`src/rtl/mem_arbiter.sv`:
```
// mem_arbiter: shares one single-port RAM between the fetch and load/store requesters.
// Define MEM_ARB_RR_EN for round-robin tie-breaking; otherwise data has fixed priority over fetch.
module mem_arbiter #(
  parameter int ADDR_W  = 32,
  parameter int MEM_LAT = 1
) (
  input  logic              clk,
  input  logic              reset,
  input  logic              if_req,
  input  logic [ADDR_W-1:0] if_addr,
  output logic              if_gnt,
  output logic              if_rvalid,
  output logic [31:0]       if_rdata,
  input  logic              d_req,
  input  logic              d_we,
  input  logic [ADDR_W-1:0] d_addr,
  input  logic [31:0]       d_wdata,
  input  logic [3:0]        d_be,
  output logic              d_gnt,
  output logic              d_rvalid,
  output logic [31:0]       d_rdata,
  output logic              mem_en,
  output logic              mem_we,
  output logic [3:0]        mem_be,
  output logic [ADDR_W-1:0] mem_addr,
  output logic [31:0]       mem_wdata,
  input  logic [31:0]       mem_rdata
);

  localparam logic OWN_FETCH = 1'b0;
  localparam logic OWN_DATA  = 1'b1;

  logic       busy_reg, busy_next;
  logic       owner_reg, owner_next;
  logic [2:0] cnt_reg, cnt_next;

  logic any_req;
  logic arb_open;
  logic resp_cycle;
  logic grant;
  logic winner;

  assign any_req    = if_req | d_req;
  assign resp_cycle = busy_reg && (cnt_reg == 3'd1);
  assign arb_open   = !busy_reg || resp_cycle;
  // Gating with reset keeps every output at its reset value while reset is held.
  assign grant      = reset && arb_open && any_req;

`ifdef MEM_ARB_RR_EN
  logic last_reg, last_next;

  // On a tie the requester that did not win last time takes the RAM.
  assign winner = (if_req && d_req) ? ~last_reg : d_req;

  always_comb begin
    last_next = last_reg;
    if (grant) begin
      last_next = winner;
    end
  end

  always_ff @(posedge clk or negedge reset) begin
    if (!reset) begin
      last_reg <= OWN_FETCH;
    end else begin
      last_reg <= last_next;
    end
  end
`else
  assign winner = d_req ? OWN_DATA : OWN_FETCH;
`endif

  always_comb begin
    if_gnt    = 1'b0;
    d_gnt     = 1'b0;
    mem_en    = 1'b0;
    mem_we    = 1'b0;
    mem_be    = 4'h0;
    mem_addr  = '0;
    mem_wdata = 32'h0;
    if (grant) begin
      mem_en = 1'b1;
      if (winner == OWN_DATA) begin
        d_gnt     = 1'b1;
        mem_we    = d_we;
        mem_be    = d_be;
        mem_addr  = d_addr;
        mem_wdata = d_wdata;
      end else begin
        if_gnt   = 1'b1;
        mem_be   = 4'hF;
        mem_addr = if_addr;
      end
    end
  end

  assign if_rvalid = resp_cycle && (owner_reg == OWN_FETCH);
  assign d_rvalid  = resp_cycle && (owner_reg == OWN_DATA);
  assign if_rdata  = if_rvalid ? mem_rdata : 32'h0;
  assign d_rdata   = d_rvalid  ? mem_rdata : 32'h0;

  always_comb begin
    busy_next  = busy_reg;
    owner_next = owner_reg;
    cnt_next   = cnt_reg;
    if (grant) begin
      busy_next  = 1'b1;
      owner_next = winner;
      cnt_next   = 3'(MEM_LAT);
    end else if (busy_reg) begin
      cnt_next = cnt_reg - 3'd1;
      if (cnt_reg == 3'd1) begin
        busy_next = 1'b0;
      end
    end
  end

  always_ff @(posedge clk or negedge reset) begin
    if (!reset) begin
      busy_reg  <= 1'b0;
      owner_reg <= OWN_FETCH;
      cnt_reg   <= 3'd0;
    end else begin
      busy_reg  <= busy_next;
      owner_reg <= owner_next;
      cnt_reg   <= cnt_next;
    end
  end

endmodule

```
`config.mk`:
```
export PLATFORM = ihp-sg13g2
export DESIGN_NAME = mem_arbiter
export DESIGN_NICKNAME = d
export VERILOG_FILES = /design/src/rtl/mem_arbiter.sv
export SDC_FILE = /design/constraint.sdc
export NUM_CORES = 1
export LEC_CHECK = 0
export ABC_AREA = 1
export ABC_CLOCK_PERIOD_IN_PS = 2840
export BUFFER_PORTS_ARGS = -buffer_cell sg13g2_buf_2
export CORE_AREA = 17 17 105 108
export DETAILED_ROUTE_END_ITERATION = 8
export DIE_AREA = 0 0 122 125
export MAX_ROUTING_LAYER = Metal4
export PLACE_DENSITY = 0.87
export SLEW_MARGIN = 20
export SYNTH_ARGS = -nofsm -noshare
export SYNTH_HDL_FRONTEND = slang
export SYNTH_SLANG_ARGS = --single-unit
```
`constraint.sdc`:
```
create_clock -name clk -period 2.84 [get_ports clk]
set_input_delay 0.426 -clock clk [delete_from_list [all_inputs] [get_ports clk]]
set_output_delay 0.426 -clock clk [all_outputs]
set_load 0.05 [all_outputs]
```
==> out/metrics.cfg, run 1 <==
[outcome]
status=finished, final reports clean

[min_path]
hp-class=reg -> reg
min_from=owner_reg$_DFFE_PN0P_
hold_depth=2
hold-path-endpoint=owner_reg$_DFFE_PN0P_

[sta]
slew_headroom=0.880
slew_violations=0
finalSetupViolCount=0
rsz0062_at_grt=false
min_period_ps=1890
fmax_ghz=0.528
drv_fanout=0
fin_setup_tns_ps=0
final_hold_viol_count=0
skew_ps=1.74
fin_crit_sh=0.667
tightestPinTransition_ps=302

[cells_and_area]
drive_gt1_frac=0.495
largest_register_ffs=3
n_antenna_cell=0
area_growth_pct=102
mostFrequentLayoutCells=274 x buf_2, 69 x nor2_1, 66 x nand2_1, 46 x inv_1, 34 x nand3_1
final_common_cell=buf_2
fillers=446
final_cells=572
layout.nets=710

[grt]
globalRouteOverflowTotal=0
grt_max_degree=9
grt_pass1_wl_um=18800
gr-usage-all-layers=0.154
antenna_found_initial=0
grt_pass1_vias=2634

[logic_synthesis]
ys_seq_area_frac=0.0996
synth_xor_area_frac=0.0118
netlist_instances=286
synth_area_um2=2460
synthesis.nets=423
synth_compound_area_frac=0.0280
synth_cell_types=21
synthMuxAreaShare=0
avgSynthCellArea_um2=8.60
yosys_warnings=1
ys_ff_latch=5
synth_comb_area_leader=simple AND/OR/NAND/NOR gates
synth-simple-area-share=0.673

[floorplanning]
ios=275
fp.dieH_um=125
core_um2=7600
rows=23
nWellTaps=0
dieArea_um2=15300
start_util=0.324
die_w_um=122

[critical_path]
crit_start=reset
crit_required_ps=2410
reg2reg_to=owner_reg$_DFFE_PN0P_
worstSetupPathType=in -> out
startpoint_type=input pin
reg2reg_depth=5
crit_path_end_kind=output pin
r2r_slack_ps=1910
crit_fanout=8
critPathArrivalTime_ps=1470
r2r-start=cnt_reg[2]$_DFFE_PN0P_

[placement]
place_hpwl_um=12500
dp_cells=568
io_buffers=274
place.gp.congestion=0.778

[clocking]
cts_tree=done
numCtsBuffers=3
cts_setup_buffers=0
insertion_delay_ps=160
cts.hold.buffers_added=0
h-tree-depth=1
clock-root-buffer=buf_4
post_cts_resized=0
clockBufferDepth=2
clk_pin_slew_ps=30
clock_sinks=5

[route]
drc=0
wl_per_cell_um=23.9
drt_iter0_markers=150
metal2_length_um=6760
route.metal3.wl_um=6680
metal4_length_um=231
via_per_inst=4.56
wl_um=13700
top_layer=Metal4
dr.pass1.iters=4
ant_nets=0
num_vias=2606

[pwr]
ir_worst_vdd_mv=3.06
power_w=0.00130
p_leak_nw=200
powerDensity_nw_per_um2=262

[flow_run]
drv_cap=0

==> through the flow <==
| stage | worst slack [ps] | instance area (um2) | utilization | hold WS (ps) |
|---|---|---|---|---|
| CTS | 944 | 4980 | 0.655 | 337 |
| finish | 946 | 4980 | 0.655 | 335 |
| floorplan | 1050 | 2460 | - | 291 |
| global placement | 1010 | 4930 | 0.649 | 329 |
| detailed placement | 950 | 4930 | 0.649 | 328 |
| global route | 836 | 4980 | 0.655 | 358 |
==> logic make-up after synthesis <==
group | after synthesis
AOI/OAI and AO/OA | 7
buffers and inverters | 64
and+or+nand+nor | 208
DFF | 5
xor gates and xnor gates | 2
==> worst max path at each step <==
stage | to | depth (start not counted)
5_1_grt | mem_wdata[26] | 9
3_3_place_gp | mem_addr[23] | 8
3_5_place_dp | mem_wdata[26] | 9
4_1_cts | mem_wdata[26] | 9
6_report | mem_wdata[26] | 9
2_1_floorplan | d_rdata[10] | 6
==> area by class of cell <==
cell class	instances	area, um2	share of cell area
clock inverter	1	5.44	0.00109
inverter	46	256	0.0514
multi-input combinational	217	1750	0.352
sequential	5	245	0.0492
clock buffer	3	43.5	0.00875
timing repair buffer	300	2670	0.537
==> where the power goes <==
group | internal, W | switching (W)
Sequential | 0.000143 | 0.0000159
Combinational | 0.000300 | 0.000787
Clock | 0.0000394 | 0.0000177
==> worst max-delay path, stage by stage <==
cell     delay [ps]
buf_2           100
inv_1            70
nor2_2           80
nand2_2          80
buf_1           140
buf_1           150
buf_1           160
nor2b_1         100
buf_2           170
==> Yosys cell counts <==
cell type	n	area share
buf_1	9	0.027
o21ai_1	2	0.0074
nor2b_1	33	0.12
buf_2	3	0.011
nand3_1	34	0.13
inv_4	1	0.0044
nor2_1	69	0.20
nand2_1	66	0.19
and2_1	1	0.0037
xor2_1	1	0.0059
a21oi_2	1	0.0059
xnor2_1	1	0.0059
nand2_2	1	0.0044
buf_8	3	0.029
dfrbpq_1	5	0.10
nor2_2	2	0.0088
buf_4	3	0.018
nand2b_1	1	0.0037
a21oi_1	4	0.015
nor3_2	1	0.0066
inv_1	45	0.10
==> metal layers <==
metal / up-vias / GRT usage
Metal5: - / -
Metal4: 0 / 0.00150
Metal3: 36 / 0.194
Metal2: 1151 / 0.258
Metal1: 1419 / -
(Power assumes the default switching activity.)
==> inputs of run 2 (changes only) <==
--- a/config.mk
+++ b/config.mk
@@ -6,13 +6,13 @@
 export NUM_CORES = 1
 export LEC_CHECK = 0
 export ABC_AREA = 1
-export ABC_CLOCK_PERIOD_IN_PS = 2840
+export ABC_CLOCK_PERIOD_IN_PS = 1950
 export BUFFER_PORTS_ARGS = -buffer_cell sg13g2_buf_2
-export CORE_AREA = 17 17 105 108
+export CORE_AREA = 17 17 83 150
 export DETAILED_ROUTE_END_ITERATION = 8
-export DIE_AREA = 0 0 122 125
+export DIE_AREA = 0 0 100 167
 export MAX_ROUTING_LAYER = Metal4
-export PLACE_DENSITY = 0.87
+export PLACE_DENSITY = 0.79
 export SLEW_MARGIN = 20
 export SYNTH_ARGS = -nofsm -noshare
 export SYNTH_HDL_FRONTEND = slang
==> constraint.sdc (replaced) <==
create_clock -name clk -period 1.95 [get_ports clk]
set_input_delay 0.2925 -clock clk [delete_from_list [all_inputs] [get_ports clk]]
set_output_delay 0.2925 -clock clk [all_outputs]
set_load 0.05 [all_outputs]
==> run 2 against run 1 <==
  * Non-clock buffer count is 3 higher
  * Via count down 2.7%
  * Sequential share of layout area is essentially flat
  * Utilization decreased by 5.9 points
  * Clock power grew 46%
==> out/metrics.cfg, run 2 (same netlist as run 1, synthesis figures left out) <==
[sta]
slew_violations=0
slew_headroom=0.859
final_hold_viol_count=0
skew_ps=0.538
fin_setup_tns_ps=0
holdWs_ps=330
finalSetupViolCount=0
rsz0062_at_grt=false
drv_fanout=0
fin_ws_ps=266
tightestPinTransition_ps=353
fin_crit_sh=0.863
min_period_ps=1680
fmax_ghz=0.594

[clocking]
cts.hold.buffers_added=0
clk_pin_slew_ps=30
numCtsBuffers=3
post_cts_resized=0
insertion_delay_ps=160
h-tree-depth=1
clockBufferDepth=2
cts_tree=done
clock-root-buffer=buf_4
clock_sinks=5
cts_setup_buffers=0

[cells_and_area]
largest_register_ffs=3
finalInstanceArea_um2=5000
layout.nets=713
mostFrequentLayoutCells=274 x buf_2, 69 x nor2_1, 66 x nand2_1, 46 x inv_1, 34 x nand3_1
final_common_cell=buf_2
fillers=545
utilization=0.596
area_growth_pct=103
drive_gt1_frac=0.492
multiInputGateArea_um2=1750
n_antenna_cell=0
regArea_um2=245

[route]
dr.pass1.iters=4
drt_iter0_markers=69
metal4_length_um=150
ant_nets=0
route.metal3.wl_um=6910
metal2_length_um=6450
wl_um=13500
wl_per_cell_um=23.5
num_vias=2535
via_per_inst=4.41
drc=0

[critical_path]
critPathArrivalTime_ps=1390
crit_path_end_kind=output pin
cp.depth=9
slowest_delay_ps=200
endpoint=mem_wdata[23]
r2r_slack_ps=1030
startpoint_type=flop
crit_fanout=8
worstSetupPathType=reg -> out
crit_start=cnt_reg[1]$_DFFE_PN0P_
crit_required_ps=1660
r2r-start=cnt_reg[1]$_DFFE_PN0P_
crit_slowest_cell=dfrbpq_1
reg2reg_to=cnt_reg[2]$_DFFE_PN0P_
crit_top_cell=buf_1
cp_top_family=buffers and inverters
cp_num_buf_inv=4
path_cells=nor2_2, a21oi_2, nor2_2, nand2_2, buf_1, buf_1, buf_1, nor2b_1, buf_2
reg2reg_depth=6

[floorplanning]
nWellTaps=0
core_um2=8390
rows=34
die_w_um=100
fp.dieH_um=167
dieArea_um2=16700
start_util=0.293
ios=275

[grt]
globalRouteOverflowTotal=0
grt_pass1_vias=2633
gr-usage-all-layers=0.142
antenna_found_initial=0
grt_pass1_wl_um=18800
grt_max_degree=9

[flow_run]
drv_cap=0

[placement]
place_hpwl_um=12400
place_area_um2=4950
post-place-ws_ps=325
io_buffers=274
place.gp.congestion=0.837

[pwr]
ir_worst_vdd_mv=3.89
p_leak_nw=241
powerDensity_nw_per_um2=380

[outcome]
status=finished, final reports clean

[min_path]
hp-class=reg -> reg

==> run 2: changes by cell type in the layout (fill, tap and decap cells not counted) <==
cell   delta
buf_1     +3
==> run 2: worst min-delay path, cell delays in order (launching register included) <==
cell and delay (ps):
dfrbpq_1 180, inv_1 50, o21ai_1 60
==> run 2: metrics by stage <==
step                      cells  total power [W]
after floorplan             286          0.00132
after global placement      571          0.00180
after detailed placement    571          0.00182
after CTS                   575          0.00191
after global routing        575          0.00200
final                       575          0.00190
==> run 2: layout make-up <==
type,count,share of cell area
Timing Repair Buffer,303,0.539
Multi-Input combinational cell,217,0.351
Inverter,46,0.0512
Sequential cell,5,0.0490
Clock buffer,3,0.00871
Clock inverter,1,0.00109
==> run 2: report_power, final <==
| part | total (W) | switching, W | internal [W] |
|---|---|---|---|
| registers | 0.000232 | 0.0000238 | 0.000208 |
| logic | 0.00158 | 0.00114 | 0.000441 |
| clock network | 0.0000833 | 0.0000257 | 0.0000574 |
| total | 0.00190 | 0.00119 | 0.000706 |
==> run 2: worst min path at each step <==
| stage | from | depth (start not counted) | endpoint |
|---|---|---|---|
| finish | owner_reg$_DFFE_PN0P_ | 2 | owner_reg$_DFFE_PN0P_ |
| global route | reset | 1 | busy_reg$_DFF_PN0_ |
| CTS | owner_reg$_DFFE_PN0P_ | 2 | owner_reg$_DFFE_PN0P_ |
| detailed placement | owner_reg$_DFFE_PN0P_ | 2 | owner_reg$_DFFE_PN0P_ |
| global placement | owner_reg$_DFFE_PN0P_ | 2 | owner_reg$_DFFE_PN0P_ |
| floorplan | owner_reg$_DFFE_PN0P_ | 2 | owner_reg$_DFFE_PN0P_ |
==> run 2: metal layers <==
layer   GRT usage  part of all wire
Metal2      0.231              0.48
Metal3      0.186              0.51
Metal4          0             0.011
Metal5          -                 0
==> inputs of run 3 (changes only) <==
--- a/config.mk
+++ b/config.mk
@@ -6,7 +6,7 @@
 export NUM_CORES = 1
 export LEC_CHECK = 0
 export ABC_AREA = 1
-export ABC_CLOCK_PERIOD_IN_PS = 1950
+export ABC_CLOCK_PERIOD_IN_PS = 1800
 export BUFFER_PORTS_ARGS = -buffer_cell sg13g2_buf_2
 export CORE_AREA = 17 17 83 150
 export DETAILED_ROUTE_END_ITERATION = 8
==> constraint.sdc (replaced) <==
create_clock -name clk -period 1.8 [get_ports clk]
set_input_delay 0.27 -clock clk [delete_from_list [all_inputs] [get_ports clk]]
set_output_delay 0.27 -clock clk [all_outputs]
set_load 0.05 [all_outputs]
==> run 3 against run 2 <==
  * First-iteration DRC count up 57%
  * Hold slack worse by 13 ps
  * Non-clock buffer count decreased by 2
  * Largest power group unchanged
  * Routed wire length hardly changed
  * Setup slack got worse by 83 ps
  * Power rose by 8.4%
  * Global-route usage is 0.13 points higher
  * Clock power up 9.6%
  * Sequential share of layout area about the same
  * Critical path depth fell by 1
==> out/metrics.cfg, run 3 (same netlist as run 1, synthesis figures left out) <==
[outcome]
status=finished, final reports clean

[pwr]
switchingPower_w=0.00129
powerDensity_nw_per_um2=413
intPower_w=0.000762
switching_share=0.629
ir_worst_vdd_mv=3.77
power_w=0.00206
p_leak_nw=247
power.share.sequential=0.122
power_frac_comb=0.834
clkPwrFrac=0.044

[critical_path]
r2r-start=cnt_reg[1]$_DFFE_PN0P_
slowest_delay_ps=200
reg2reg_depth=5
startpoint_type=flop
critPathArrivalTime_ps=1350
r2r_slack_ps=830
crit_slowest_cell=dfrbpq_1
worstSetupPathType=reg -> out
path_cells=nor2_2, a21oi_2, nor2_2, nand2_2, buf_1, buf_1, nor2b_1, buf_2
crit_required_ps=1530
reg2reg_to=owner_reg$_DFFE_PN0P_
crit_fanout=8
crit_path_end_kind=output pin

[route]
wl_per_cell_um=23.6
wl_um=13500
drc=0
num_vias=2580
dr.pass1.iters=4
drt_iter0_markers=108
via_per_inst=4.50
ant_nets=0

[grt]
antenna_found_initial=0
grt_pass1_vias=2650
grt_max_degree=9
grt_pass1_wl_um=19100
gr-usage-all-layers=0.144
globalRouteOverflowTotal=0

[placement]
io_buffers=274
place_hpwl_um=12400
place.gp.congestion=0.815

[clocking]
clock_sinks=5
numCtsBuffers=3
clock-root-buffer=buf_4
clockBufferDepth=2
h-tree-depth=1
post_cts_resized=0
cts_tree=done
cts.hold.buffers_added=0
cts_setup_buffers=0
insertion_delay_ps=160
clk_pin_slew_ps=30

[cells_and_area]
layout.nets=711
n_antenna_cell=0
final_common_cell=buf_2
regArea_um2=245
utilization=0.594
fillers=524
drive_gt1_frac=0.494
multiInputGateArea_um2=1750
largest_register_ffs=3
area_growth_pct=103
mostFrequentLayoutCells=274 x buf_2, 69 x nor2_1, 66 x nand2_1, 46 x inv_1, 34 x nand3_1

[floorplanning]
dieArea_um2=16700
nWellTaps=0
die_w_um=100
start_util=0.293
fp.dieH_um=167
rows=34
core_um2=8390
ios=275

[sta]
final_hold_viol_count=0
drv_fanout=0
slew_headroom=0.862
min_period_ps=1620
skew_ps=0.699
slew_violations=0
finalSetupViolCount=0
fmax_ghz=0.618
fin_crit_sh=0.899
fin_setup_tns_ps=0
rsz0062_at_grt=false
tightestPinTransition_ps=345

[flow_run]
drv_cap=0

[min_path]
hold-path-endpoint=owner_reg$_DFFE_PN0P_
hp-class=reg -> reg
min_from=owner_reg$_DFFE_PN0P_
hold_depth=2

run 3: cell types whose count changed in the layout (fill, tap and decap cells not counted):
cell	change
buf_1	-2
run 3: per-layer routing:
metal	GRT usage	wire, um	vias up
Metal5	-	0	-
Metal4	0	157	0
Metal3	0.189	6930	31
Metal2	0.232	6420	1129
Metal1	-	-	1420
run 3: metrics by stage:
step	instance area, um2	hold slack [ps]	setup slack, ps	instances
floorplan	2460	291	168	286
global placement	4940	321	335	569
detailed placement	4940	317	290	569
CTS	4980	325	178	573
global route	4980	333	67.8	573
finish	4980	318	183	573
run 3: worst max-delay path: cells and delay by family, from the launching register on:
family / cells / cell delay, ps
buffers and inverters: 3 / 480
AOI/OAI and AO/OA: 1 / 100
and+or+nand+nor: 4 / 400
DFF: 1 / 200
run 3: cell type report:
cell class / instances / share of cell area
Multi-Input combinational cell: 217 / 0.352
Clock inverter: 1 / 0.00109
Inverter: 46 / 0.0513
Clock buffer: 3 / 0.00874
Timing Repair Buffer: 301 / 0.538
Sequential cell: 5 / 0.0491
run 3: worst max-delay path by stage:
stage | start | endpoint | cells after the start
finish | cnt_reg[1]$_DFFE_PN0P_ | mem_wdata[0] | 8
global route | cnt_reg[1]$_DFFE_PN0P_ | mem_addr[14] | 9
CTS | cnt_reg[1]$_DFFE_PN0P_ | mem_wdata[0] | 8
detailed placement | reset | mem_wdata[0] | 8
global placement | reset | mem_wdata[28] | 8
floorplan | cnt_reg[1]$_DFFE_PN0P_ | d_rdata[10] | 6
run 3: power groups by stage:
stage                     Clock [W]  Sequential, W  Combinational, W
after global routing      0.0000971       0.000257           0.00182
final                     0.0000913       0.000251           0.00171
after global placement            0       0.000250           0.00170
after floorplan                   0       0.000248           0.00118
after CTS                 0.0000920       0.000252           0.00172
after detailed placement          0       0.000252           0.00171
